**src/rtl/vga_text_pkg.sv**
```systemverilog
// rtl/vga_text_pkg.sv - shared constants and types for the text-mode pixel pipeline
// Contents: glyph cell geometry, pipeline latency, text-cell field positions,
//           packed text-cell and 3-bit colour types, glyph ROM address helper.
package vga_text_pkg;

  localparam int CHAR_W   = 8;
  localparam int CHAR_H   = 16;
  localparam int PIPE_LAT = 5;

  // Text RAM word layout
  localparam int CHAR_LSB = 0;
  localparam int CHAR_MSB = 7;
  localparam int FG_LSB   = 8;
  localparam int BG_LSB   = 11;

  typedef logic [2:0] rgb3_t;

  typedef struct packed {
    logic [1:0] spare;
    rgb3_t      bg;
    rgb3_t      fg;
    logic [7:0] ch;
  } text_cell_t;

  // {char, row-in-glyph, column-in-glyph} is 15 bits; the ROM port is 14 bits,
  // so the char MSB falls off the top.
  function automatic logic [13:0] glyph_index(input logic [7:0] ch,
                                              input logic [3:0] gy,
                                              input logic [2:0] gx);
    logic [14:0] full;
    full = {ch, gy, gx};
    return full[13:0];
  endfunction

endpackage

```
**src/rtl/text_cursor_blink.sv**
```systemverilog
// rtl/text_cursor_blink.sv - 5-bit frame counter giving the cursor blink phase
// Ports:
//   clk        in   pixel clock
//   rst_n      in   asynchronous active-low reset
//   frame_tick in   one-cycle pulse at the first pixel of each frame
//   phase      out  blink phase, toggles every 16 frames
module text_cursor_blink (
  input  logic clk,
  input  logic rst_n,
  input  logic frame_tick,
  output logic phase
);

  logic [4:0] frame_cnt;

  always_ff @(posedge clk or negedge rst_n) begin
    if (!rst_n) begin
      frame_cnt <= '0;
    end else if (frame_tick) begin
      frame_cnt <= frame_cnt + 5'd1;
    end
  end

  assign phase = frame_cnt[4];

endmodule

```
**src/rtl/text_pixel_pipeline.sv**
```systemverilog
// rtl/text_pixel_pipeline.sv - text-mode pixel stage: position -> text RAM -> glyph ROM -> rgb
// Optional feature macro: TEXT_CURSOR_EN (blinking underline cursor).
// Ports:
//   pixel_clk, rst_n        clock, asynchronous active-low reset
//   h_pos, v_pos            beam position from the timing controller
//   h_sync_i, v_sync_i      raw syncs from the timing controller
//   txt_addr, txt_data      text RAM port (1-cycle read latency)
//   glyph_addr, glyph_bit   glyph ROM port (1-cycle read latency)
//   h_sync_o, v_sync_o      syncs delayed to line up with r/g/b
//   r, g, b                 pixel colour
//   cursor_col, cursor_row  cursor cell (TEXT_CURSOR_EN builds only)
module text_pixel_pipeline
  import vga_text_pkg::*;
#(
  parameter int   H_ACTIVE  = 800,
  parameter int   V_ACTIVE  = 600,
  parameter int   COLS      = 100,
  parameter int   ROWS      = 37,
  parameter logic SYNC_IDLE = 1'b1
) (
  input  logic        pixel_clk,
  input  logic        rst_n,
  input  logic [10:0] h_pos,
  input  logic [10:0] v_pos,
  input  logic        h_sync_i,
  input  logic        v_sync_i,
  output logic [11:0] txt_addr,
  input  logic [15:0] txt_data,
  output logic [13:0] glyph_addr,
  input  logic        glyph_bit,
  output logic        h_sync_o,
  output logic        v_sync_o,
  output logic        r,
  output logic        g,
  output logic        b
`ifdef TEXT_CURSOR_EN
  ,
  input  logic [6:0]  cursor_col,
  input  logic [5:0]  cursor_row
`endif
);

  // Lines below the last full text row are blank even inside V_ACTIVE.
  localparam int          TEXT_LINES = (ROWS * CHAR_H < V_ACTIVE) ? ROWS * CHAR_H : V_ACTIVE;
  localparam logic [11:0] COLS12     = 12'(COLS);

  logic [11:0] row_base;
  logic [11:0] addr_next;
  logic        active;
  logic        cur_hit;
  logic        unused_txt_bits;

  assign row_base        = {5'd0, v_pos[10:4]} * COLS12;
  assign addr_next       = row_base + {4'd0, h_pos[10:3]};
  assign active          = (h_pos < 11'(H_ACTIVE)) && (v_pos < 11'(TEXT_LINES));
  assign unused_txt_bits = ^txt_data[15:14];

`ifdef TEXT_CURSOR_EN
  logic frame_tick;
  logic blink_phase;

  assign frame_tick = (h_pos == 11'd0) && (v_pos == 11'd0);

  text_cursor_blink u_blink (
    .clk        (pixel_clk),
    .rst_n      (rst_n),
    .frame_tick (frame_tick),
    .phase      (blink_phase)
  );

  // Cursor is the bottom two glyph lines of the cursor cell; the blink phase is
  // captured with the cell so a frame tick later in the pipe cannot split a pixel.
  assign cur_hit = blink_phase
                && ({1'b0, cursor_row} == v_pos[10:4])
                && ({1'b0, cursor_col} == h_pos[10:3])
                && (v_pos[3:1] == 3'b111);
`else
  assign cur_hit = 1'b0;
`endif

  // S1: text RAM address, glyph coordinates, flags
  logic [2:0] s1_x;
  logic [3:0] s1_y;
  logic       s1_act, s1_hs, s1_vs, s1_cur;

  always_ff @(posedge pixel_clk or negedge rst_n) begin
    if (!rst_n) begin
      txt_addr <= '0;
      s1_x     <= '0;
      s1_y     <= '0;
      s1_act   <= 1'b0;
      s1_hs    <= SYNC_IDLE;
      s1_vs    <= SYNC_IDLE;
      s1_cur   <= 1'b0;
    end else begin
      txt_addr <= addr_next;
      s1_x     <= h_pos[2:0];
      s1_y     <= v_pos[3:0];
      s1_act   <= active;
      s1_hs    <= h_sync_i;
      s1_vs    <= v_sync_i;
      s1_cur   <= cur_hit;
    end
  end

  // S2: wait for the text RAM read
  logic [2:0] s2_x;
  logic [3:0] s2_y;
  logic       s2_act, s2_hs, s2_vs, s2_cur;

  always_ff @(posedge pixel_clk or negedge rst_n) begin
    if (!rst_n) begin
      s2_x   <= '0;
      s2_y   <= '0;
      s2_act <= 1'b0;
      s2_hs  <= SYNC_IDLE;
      s2_vs  <= SYNC_IDLE;
      s2_cur <= 1'b0;
    end else begin
      s2_x   <= s1_x;
      s2_y   <= s1_y;
      s2_act <= s1_act;
      s2_hs  <= s1_hs;
      s2_vs  <= s1_vs;
      s2_cur <= s1_cur;
    end
  end

  // S3: text cell is on txt_data now; issue the glyph ROM address
  rgb3_t s3_fg, s3_bg;
  logic  s3_act, s3_hs, s3_vs, s3_cur;

  always_ff @(posedge pixel_clk or negedge rst_n) begin
    if (!rst_n) begin
      glyph_addr <= '0;
      s3_fg      <= '0;
      s3_bg      <= '0;
      s3_act     <= 1'b0;
      s3_hs      <= SYNC_IDLE;
      s3_vs      <= SYNC_IDLE;
      s3_cur     <= 1'b0;
    end else begin
      glyph_addr <= glyph_index(txt_data[CHAR_MSB:CHAR_LSB], s2_y, s2_x);
      s3_fg      <= txt_data[FG_LSB +: 3];
      s3_bg      <= txt_data[BG_LSB +: 3];
      s3_act     <= s2_act;
      s3_hs      <= s2_hs;
      s3_vs      <= s2_vs;
      s3_cur     <= s2_cur;
    end
  end

  // S4: wait for the glyph ROM read
  rgb3_t s4_fg, s4_bg;
  logic  s4_act, s4_hs, s4_vs, s4_cur;

  always_ff @(posedge pixel_clk or negedge rst_n) begin
    if (!rst_n) begin
      s4_fg  <= '0;
      s4_bg  <= '0;
      s4_act <= 1'b0;
      s4_hs  <= SYNC_IDLE;
      s4_vs  <= SYNC_IDLE;
      s4_cur <= 1'b0;
    end else begin
      s4_fg  <= s3_fg;
      s4_bg  <= s3_bg;
      s4_act <= s3_act;
      s4_hs  <= s3_hs;
      s4_vs  <= s3_vs;
      s4_cur <= s3_cur;
    end
  end

  // S5: colour the glyph bit
  rgb3_t pix;

  always_comb begin
    pix = glyph_bit ? s4_fg : s4_bg;
    if (s4_cur) pix = s4_fg;
    if (!s4_act) pix = 3'b000;
  end

  always_ff @(posedge pixel_clk or negedge rst_n) begin
    if (!rst_n) begin
      {r, g, b} <= 3'b000;
      h_sync_o  <= SYNC_IDLE;
      v_sync_o  <= SYNC_IDLE;
    end else begin
      {r, g, b} <= pix;
      h_sync_o  <= s4_hs;
      v_sync_o  <= s4_vs;
    end
  end

endmodule

```
**config.mk**
```make
export PLATFORM = asap7
export DESIGN_NAME = text_pixel_pipeline
export DESIGN_NICKNAME = d
export VERILOG_FILES = /design/src/rtl/vga_text_pkg.sv /design/src/rtl/text_cursor_blink.sv /design/src/rtl/text_pixel_pipeline.sv
export SDC_FILE = /design/constraint.sdc
export NUM_CORES = 1
export LEC_CHECK = 0
export BUFFER_PORTS_ARGS = -buffer_cell BUFx2_ASAP7_75t_R
export CAP_MARGIN = 20
export CORE_UTILIZATION = 50
export CORNER = TC
export DETAILED_ROUTE_END_ITERATION = 16
export GPL_TIMING_DRIVEN = 0
export PLACE_DENSITY_LB_ADDON = 0.08
export RECOVER_POWER = 25
export SETUP_SLACK_MARGIN = 2.0
export SYNTH_ARGS = -nofsm -noshare
export SYNTH_HDL_FRONTEND = slang
export SYNTH_HIERARCHICAL = 1
export SYNTH_MINIMUM_KEEP_SIZE = 0
export SYNTH_SLANG_ARGS = --single-unit
```
**constraint.sdc**
```tcl
# times in ps, capacitances in fF
create_clock -name pixel_clk -period 703 [get_ports pixel_clk]
set_clock_uncertainty 15 [all_clocks]
set_input_delay 70.3 -clock pixel_clk [delete_from_list [all_inputs] [get_ports pixel_clk]]
set_output_delay 70.3 -clock pixel_clk [all_outputs]
set_load 2 [all_outputs]
```
==> impl_metrics.ini, run 1 <==
[run_status]
status = complete, no violations

[yosys]
synthArstFlopShare = 1.00
synth_area_leaders = DFFASRHQNx1, INVx1, XNOR2x2
synth_flop_cell = DFFASRHQNx1
yosys_warnings = 32
netlist_area_um2 = 40.8
ys_top_cells_by_count = INVx1, DFFASRHQNx1, XNOR2x2, NAND2x1
synth.most_common_cell = INVx1
ys_types = 29
synth-seq-cells = 69
syn_avg_cell_area_um2 = 0.172
netlist_instances = 237
yosysTopAreaCellShare = 0.641
synth_top_area_cell = DFFASRHQNx1
synth-seq-area-share = 0.641

[power]
p_leak_uw = 0.0330
p_total_uw = 238
ir_worst_vdd_uv = 1180
powerDensity_mw_per_mm2 = 4290

[cts]
insertion_delay_ps = 63
numClockSinks = 69
cts.clk_slew.worst_paths_ps = 34
cts.htree.levels = 3
cts_setup_buffers = 0
cts_root_buffer = BUFx2
clock_path_buffers = 2
tritoncts = done
numCtsBuffers = 9

[grt]
grt_overflow = 0
grt_pass1_vias = 2316
grt_pass1_wl_um = 963
grt_max_degree = 70
grt_use_total = 0.0618

[sta]
worst_pin_slew_ps = 96.1
max_freq_mhz = 2140
slew_headroom = 0.700
fin_crit_sh = 0.665
period_needed_ps = 468
hold_viol_final = 0
rsz0062_at_grt = false
setup_violations = 0
final.setup.tns_ps = 0
drv_slew = 0

[drt]
via_per_inst = 4.76
drc = 0
routed_wl_um = 571
wire_per_inst_um = 1.15
drtPass1Iterations = 4
ant_nets = 0
drt_iter0_markers = 25
routed-via-count = 2368

[min_path]
hold_class = in -> reg

[layout]
diodes = 0
fillerInstances = 436
final_layout_size_suffix_gt1_frac = 0.415
area_growth_pct = 36.3
final_core_util = 0.696
nNetsFinal = 474

[floorplanning]
start_util = 0.511
num_rows = 33
fp.dieArea_um2 = 122
coreArea_um2 = 79.9
io_pins = 74
die-width_um = 11.0
fp.dieH_um = 11.0

[placed_design]
place.port_buffers = 66
gp_congestion = 0.495
hpwlAfterDp_um = 404

[critical_path]
crit_type = in -> reg
cp-start-kind = primary input
arrival_ps = 493
required_ps = 729
cp_max_fo = 10
crit_path_end_kind = register

[job]
maxCapViolations = 0
-- kinds of logic (layout without fill, tap and decap cells) --
group / after synthesis / after routing / share of synthesized area
buffers and inverters: 84 / 210 / 0.102
flip-flops: 69 / 69 / 0.641
AND/OR/NAND/NOR: 31 / 31 / 0.0708
AO/OA/AOI/OAI: 21 / 21 / 0.0622
XOR/XNOR: 20 / 20 / 0.0790
adder cells (fa/ha/maj): 11 / 11 / 0.0443
other: 1 / 69 / 0.00107
-- stage by stage --
stage          cells  setup WS, ps  instance area, um2  hold slack, ps
6_report         497           235                55.6            5.11
5_1_grt          497           226                55.6           0.201
2_1_floorplan    305           211                43.8            28.6
4_1_cts          480           233                53.9           0.167
3_3_place_gp     437           171                50.5            31.6
3_5_place_dp     437           166                50.5            31.9
-- repair_timing --
item,4_1_cts,5_1_grt
hold buffers,27,15
hold endpoints to repair,24,31
gates resized for setup,0,0
-- worst max-delay path, stage by stage --
cell and delay (ps):
BUFx2 21, BUFx6f 23, INVx1 16, NOR2x1 17, XNOR2x2 34, XNOR2x2 39
FAx1 30, FAx1 38, FAx1 73, OR3x1 46, OR3x1 33, XNOR2x2 31
XNOR2x1 21
-- where the power goes --
group / total (uW) / internal, uW / leakage [uW] / switching [uW]
Combinational: 63.0 / 32.1 / 0.0191 / 30.8
Sequential: 107 / 104 / 0.0122 / 2.92
Clock: 68.3 / 26.8 / 0.00162 / 41.5
-- path summary, 6_finish.rpt --
path	cells past startpoint	to	from	slack [ps]
max in group asynchronous	3	s3_hs$_DFF_PN1_	rst_n	558
min in group asynchronous	2	s4_fg[1]$_DFF_PN0_	rst_n	11
min	2	glyph_addr[7]$_DFF_PN0_	txt_data[0]	5
max reg2reg	2	b$_DFF_PN0_	s4_act$_DFF_PN0_	567
max	13	txt_addr[11]$_DFF_PN0_	v_pos[5]	235
min reg2reg	1	s4_hs$_DFF_PN1_	s3_hs$_DFF_PN1_	23
-- layout by cell type, fill, tap and decap left out, drive strengths merged --
cell type / n
AND2: 6
AND3: 5
AND5: 1
AO21: 5
AO211: 1
AO22: 1
AO31: 1
AOI21: 2
AOI22: 1
BUF: 129
DFFASRHQN: 69
FA: 5
INV: 81
MAJ: 6
NAND2: 7
NAND3: 2
NOR2: 3
OA21: 4
OA211: 5
OAI21: 1
OR2: 1
OR3: 6
TIEHI: 69
XNOR2: 17
XOR2: 3
-- routing by layer --
| metal | track usage | routed length (um) | up-vias |
|---|---|---|---|
| M1 | - | - | 979 |
| M2 | 0.110 | 179 | 1249 |
| M3 | 0.129 | 301 | 99 |
| M4 | 0.0315 | 50 | 41 |
| M5 | 0.0341 | 40 | 0 |
| M6 | 0 | 0 | 0 |
| M7 | 0 | 0 | - |
-- area by class of cell --
class | count | area, um2 | share of cell area
Tap cell | 66 | 1.92 | 0.0346
Inverter | 77 | 3.40 | 0.0611
Tie cell | 69 | 3.02 | 0.0543
Clock buffer | 12 | 1.08 | 0.0194
Buffer | 7 | 0.744 | 0.0134
Multi-Input combinational cell | 83 | 10.5 | 0.188
Timing Repair Buffer | 110 | 8.46 | 0.152
Clock inverter | 4 | 0.379 | 0.00682
Sequential cell | 69 | 26.2 | 0.470
-- sequential cells by signal, summed over array words and instances, names as in the netlist, 3 cells and up --
signal      count
glyph_addr     14
txt_addr       12
s1_y            4
s2_y            4
s1_x            3
s2_x            3
s3_bg           3
s3_fg           3
s4_bg           3
s4_fg           3
No activity file was read; power rests on OpenSTA's default activity.
==> run 2: changes to the inputs <==
--- a/config.mk
+++ b/config.mk
@@ -5,6 +5,7 @@
 export SDC_FILE = /design/constraint.sdc
 export NUM_CORES = 1
 export LEC_CHECK = 0
+export ABC_AREA = 1
 export BUFFER_PORTS_ARGS = -buffer_cell BUFx2_ASAP7_75t_R
 export CAP_MARGIN = 20
 export CORE_UTILIZATION = 50
==> constraint.sdc (replaced) <==
# times in ps, capacitances in fF
create_clock -name pixel_clk -period 470 [get_ports pixel_clk]
set_clock_uncertainty 15 [all_clocks]
set_input_delay 47 -clock pixel_clk [delete_from_list [all_inputs] [get_ports pixel_clk]]
set_output_delay 47 -clock pixel_clk [all_outputs]
set_load 2 [all_outputs]
==> run 2 against run 1 <==
Net effect:
- setup slack got worse by 180 ps
- clock power rose by 48%
- die area rose by 3.2%
- combinational power rose by 65%
- synthesized area rose by 3.9%
- critical path depth rose by 1
- register-to-register slack got worse by 230 ps
- sequential cell count did not move
- routed wire length rose by 17%
- largest cell class unchanged
==> impl_metrics.ini, run 2 <==
[critical_path]
crit_type = in -> reg
crit_path_start = v_pos[5]
reg2reg_slack_ps = 333
r2r-start = s4_act$_DFF_PN0_
crit_path_end_kind = register
arrival_ps = 441
cp-start-kind = primary input
cp_max_fo = 8
required_ps = 499

[sta]
fin_crit_sh = 0.876
slew_headroom = 0.615
timing.final.ws_setup_ps = 58.3
drv_slew = 0
final.setup.tns_ps = 0
max_freq_mhz = 2430
period_needed_ps = 412
rsz0062_at_grt = false
setup_violations = 0
worst_pin_slew_ps = 123
hold_viol_final = 0

[yosys]
synth_flop_cell = DFFASRHQNx1
yosysTopAreaCellShare = 0.617
synth-seq-cells = 69
synth-seq-area-share = 0.617
synth_area_leaders = DFFASRHQNx1, INVx1, XOR2x2
ys_types = 27
netlist_instances = 262
synth.most_common_cell = INVx1
syn_avg_cell_area_um2 = 0.162
synth_top_area_cell = DFFASRHQNx1
synthArstFlopShare = 1.00
yosys_warnings = 32
netlist_area_um2 = 42.4
ys_top_cells_by_count = INVx1, DFFASRHQNx1, XOR2x2, OAI21x1, NOR2x1

[placed_design]
hpwlAfterDp_um = 445
place.port_buffers = 66
gp_congestion = 0.518
place_area_um2 = 52.1
place_inst = 462
dp_slack_ps = 9.14

[cts]
insertion_delay_ps = 65
cts.clk_slew.worst_paths_ps = 40
cts.htree.levels = 3
tritoncts = done
cts_root_buffer = BUFx2
cts_setup_buffers = 0
numCtsBuffers = 9
numClockSinks = 69
clock_path_buffers = 2

[drt]
via_per_inst = 4.90
route.m3.wl_um = 373
wire_per_inst_um = 1.19
routed_wl_um = 670
ant_nets = 0
drc = 0
routed-via-count = 2755
drt_iter0_markers = 85
wl_m4_um = 61
drtPass1Iterations = 3
drt-m2-wl_um = 190

[power]
netSwitchingFraction = 0.342
p_int_uw = 240
power_switching_uw = 125
powerDensity_mw_per_mm2 = 6080
ir_worst_vdd_uv = 2430
p_leak_uw = 0.0364
power_frac_clock = 0.278
pwr-share-comb = 0.286
p_total_uw = 365
seqPwrFrac = 0.436

[layout]
area_growth_pct = 41.7
reg_top3 = glyph_addr x14, txt_addr x12
fillerInstances = 427
design_area_um2 = 60.1
largest_reg_flops = 14
top_register = glyph_addr
nNetsFinal = 539
stdcell_count = 562
final_layout_size_suffix_gt1_frac = 0.419
layout_common_cells = BUFx2, INVx1, DFFASRHQNx1, TIEHIx1, XOR2x2
mostFrequentLayoutCell = BUFx2
diodes = 0

[grt]
grt_pass1_wl_um = 1160
grt_pass1_vias = 2839
grt_overflow = 0
grt_max_degree = 70
grt_use_total = 0.0725

[floorplanning]
start_util = 0.521
num_rows = 33
io_pins = 74
die-width_um = 11.2
fp.dieArea_um2 = 126
coreArea_um2 = 81.3
fp.dieH_um = 11.2

[min_path]
hold_class = in -> reg
hold_start = v_pos[2]

[run_status]
status = complete, no violations

[job]
maxCapViolations = 0
## run 2: per-stage QoR
| stage | utilization | hold slack, ps |
|---|---|---|
| 3_3_place_gp | 0.640 | 31.7 |
| 3_5_place_dp | 0.640 | 31.9 |
| 6_report | 0.739 | 9.37 |
| 2_1_floorplan | - | 5.33 |
| 4_1_cts | 0.729 | 0.389 |
| 5_1_grt | 0.739 | 4.39 |
## run 2: routing by layer
| metal | GRT usage | vias to the layer above | share of wire |
|---|---|---|---|
| M7 | 0 | - | 0 |
| M6 | 0 | 0 | 0 |
| M5 | 0.0341 | 0 | 0.066 |
| M4 | 0.0308 | 46 | 0.091 |
| M3 | 0.164 | 137 | 0.56 |
| M2 | 0.125 | 1451 | 0.28 |
| M1 | - | 1121 | - |
## run 2: logic make-up after synthesis
family | after synthesis | share of synthesized area
AO/OA/AOI/OAI | 35 | 0.0919
other | 1 | 0.00103
XOR/XNOR | 16 | 0.0609
buffers and inverters | 96 | 0.110
AND/OR/NAND/NOR | 37 | 0.0850
flip-flops | 69 | 0.617
adder cells (fa/ha/maj) | 8 | 0.0334
## run 2: worst max-delay path, stage by stage
cell and delay (ps):
BUFx2 13, BUFx2 22, BUFx4f 24, AND2x2 29, NOR2x1 19, XOR2x2 39, XOR2x2 31, FAx1 38
FAx1 81, NOR2x1 28, INVx1 18, AOI21x1 23, AOI21x1 14, NOR2x1 11
## run 2: what timing repair did
item                                    CTS  global route
resized for setup                         0             0
endpoints found under the hold margin    27            20
hold buffers                             77             5
endpoints found under the setup margin    0             0
## run 2: worst paths after layout
| check | endpoint | cells after the start |
|---|---|---|
| min reg2reg | glyph_addr[2]$_DFF_PN0_ | 1 |
| max | txt_addr[11]$_DFF_PN0_ | 14 |
| max in group asynchronous | s1_hs$_DFF_PN1_ | 5 |
| max reg2reg | r$_DFF_PN0_ | 2 |
| min | s1_y[2]$_DFF_PN0_ | 4 |
| min in group asynchronous | txt_addr[11]$_DFF_PN0_ | 4 |
## run 2: area by class of cell
cell class                      count  area [um2]  area share
Multi-Input combinational cell     96        11.5       0.191
Tie cell                           69        3.02      0.0503
Clock inverter                      6       0.744      0.0124
Sequential cell                    69        26.2       0.436
Tap cell                           66        1.92      0.0320
Inverter                           91        4.04      0.0672
Buffer                              5       0.642      0.0107
Clock buffer                       10       0.860      0.0143
Timing Repair Buffer              150        11.2       0.186
## run 2: power groups by stage
stage,clock [uW],combinational (uW),sequential (uW)
after floorplan,0,65.3,164
after global placement,0,90.6,164
after detailed placement,0,91.5,164
after CTS,102,103,160
after global routing,108,111,160
final,101,104,159
==> run 3: changes to the inputs <==
--- a/config.mk
+++ b/config.mk
@@ -5,7 +5,6 @@
 export SDC_FILE = /design/constraint.sdc
 export NUM_CORES = 1
 export LEC_CHECK = 0
-export ABC_AREA = 1
 export BUFFER_PORTS_ARGS = -buffer_cell BUFx2_ASAP7_75t_R
 export CAP_MARGIN = 20
 export CORE_UTILIZATION = 50
==> run 3 against run 2 <==
Net effect:
- total power shrank 0.24%
- register-to-register slack is essentially flat
- hold slack lost 2.1 ps
- critical path type unchanged
==> impl_metrics.ini, run 3 (synthesis results as in run 1) <==
[run_status]
status = complete, no violations

[drt]
drtPass1Iterations = 3
ant_nets = 0
routed-via-count = 2689
via_per_inst = 5.00
wl_m4_um = 54
drc = 0
drt_iter0_markers = 67
route.m3.wl_um = 381
routed_wl_um = 676
drt-m2-wl_um = 191
wire_per_inst_um = 1.26

[floorplanning]
coreArea_um2 = 79.9
die-width_um = 11.0
start_util = 0.511
io_pins = 74
num_rows = 33
fp.dieH_um = 11.0
fp.dieArea_um2 = 122

[grt]
grt_use_total = 0.0707
grt_max_degree = 70
grt_overflow = 0
grt_pass1_vias = 2643
grt_pass1_wl_um = 1090

[critical_path]
rr_worst_depth = 2
slowest_stage = FAx1
cp-start-kind = primary input
critPathTopFamily = adder cells
crit_type = in -> reg
cp_num_buf_inv = 4
crit_cells = 14
required_ps = 497
crit_chain = BUFx2 > BUFx2 > BUFx6f > INVx3 > NOR2x1 > XNOR2x2 > XNOR2x2 > FAx1 > FAx1 > FAx1 > OR3x1 > OR3x1 > XNOR2x2 > XNOR2x1
cp_slowest_stage_delay_ps = 64
cp_max_fo = 10
arrival_ps = 474
crit_path_end_kind = register

[layout]
layout_common_cells = BUFx2, INVx1, DFFASRHQNx1, TIEHIx1, XNOR2x2
final_layout_size_suffix_gt1_frac = 0.468
largest_reg_flops = 14
diodes = 0
area_growth_pct = 43.4
reg_top3 = glyph_addr x14, txt_addr x12
nNetsFinal = 516
stdcell_count = 538
top_register = glyph_addr
design_area_um2 = 58.5
mostFrequentLayoutCell = BUFx2
fillerInstances = 402
regArea_um2 = 26.2
multi_input_area_um2 = 10.5

[sta]
timing.final.ws_setup_ps = 23.4
max_freq_mhz = 2240
fin_crit_sh = 0.950
worst_pin_slew_ps = 131
slew_headroom = 0.589
period_needed_ps = 447
hold_viol_final = 0
setup_violations = 0
rsz0062_at_grt = false
drv_slew = 0
whs_ps = 7.23

[power]
power_frac_clock = 0.280
p_leak_uw = 0.0357
netSwitchingFraction = 0.317
p_total_uw = 364
p_int_uw = 249
ir_worst_vdd_uv = 1820
power_switching_uw = 116
pwr-share-comb = 0.280
powerDensity_mw_per_mm2 = 6230
seqPwrFrac = 0.440

[placed_design]
hpwlAfterDp_um = 435
place_inst = 437
dp_slack_ps = -41.7
gp_congestion = 0.500
place_area_um2 = 50.6
place.port_buffers = 66

[cts]
clock_path_buffers = 2
cts.clk_slew.worst_paths_ps = 35
numCtsBuffers = 9
cts.htree.levels = 3
cts_root_buffer = BUFx2
post_cts_resized = 0
numClockSinks = 69
insertion_delay_ps = 63
tritoncts = done

[min_path]
min_path_cells = 3
hold_class = in -> reg

[job]
maxCapViolations = 0
-- run 3: cell count changes in the layout (fill, tap and decap cells not counted), moves of 2 or more --
cell	previous run	this run
INVx1	88	74
OR3x1	1	6
BUFx2	158	161
BUFx3	1	3
XOR2x2	14	3
NOR3x1	3	0
XNOR2x2	1	16
OAI21x1	12	1
AOI21x1	10	2
NOR2x1	11	3
NAND2x1	10	7
MAJx2	3	6
AND3x1	3	5
-- run 3: routing by layer --
metal | track usage | vias up | part of all wire
M1 | - | 1061 | -
M2 | 0.122 | 1446 | 0.28
M3 | 0.157 | 130 | 0.56
M4 | 0.0214 | 52 | 0.080
M5 | 0.0457 | 0 | 0.071
M6 | 0 | 0 | 0
M7 | 0 | - | 0
-- run 3: layout make-up --
type                       count  share of cell area
inverter                      77              0.0588
clock inverter                 4             0.00648
timing repair buffer         152               0.194
sequential                    69               0.447
multi-input combinational     83               0.179
tap                           66              0.0329
clock buffer                  11              0.0177
buffer                         7              0.0130
tie                           69              0.0516
-- run 3: final timing paths --
| check | to | from | slack [ps] |
|---|---|---|---|
| worst max register to register | b$_DFF_PN0_ | s4_act$_DFF_PN0_ | 334 |
| min in group asynchronous | g$_DFF_PN0_ | rst_n | 19 |
| max in group asynchronous | s3_vs$_DFF_PN1_ | rst_n | 305 |
| worst min-delay path | txt_addr[2]$_DFF_PN0_ | h_pos[5] | 7 |
| worst min register to register | glyph_addr[2]$_DFF_PN0_ | s2_x[2]$_DFF_PN0_ | 24 |
| worst max-delay path | txt_addr[11]$_DFF_PN0_ | v_pos[5] | 23 |
-- run 3: repair_timing --
action / CTS / global route
hold buffers: 79 / 4
setup buffers: 0 / 1
setup endpoints to repair: 0 / 1
endpoints found under the hold margin: 28 / 23
-- run 3: power groups by stage --
stage	clock [uW]	combinational [uW]	sequential (uW)
2_1_floorplan	0	61.5	164
3_3_place_gp	0	86.8	165
3_5_place_dp	0	87.9	165
4_1_cts	103	99.2	161
5_1_grt	109	108	161
6_report	102	102	160
-- run 3: tightest hold or removal path: cells and delay by family --
family                    cells  cell delay (ps)
xor gates and xnor gates      1               26
buffers and inverters         2               33
-- run 3: metrics by stage --
step            util  TNS (ps)
2_1_floorplan      -         0
3_3_place_gp   0.633     -38.4
3_5_place_dp   0.633     -41.7
4_1_cts        0.723         0
5_1_grt        0.733         0
6_report       0.733         0
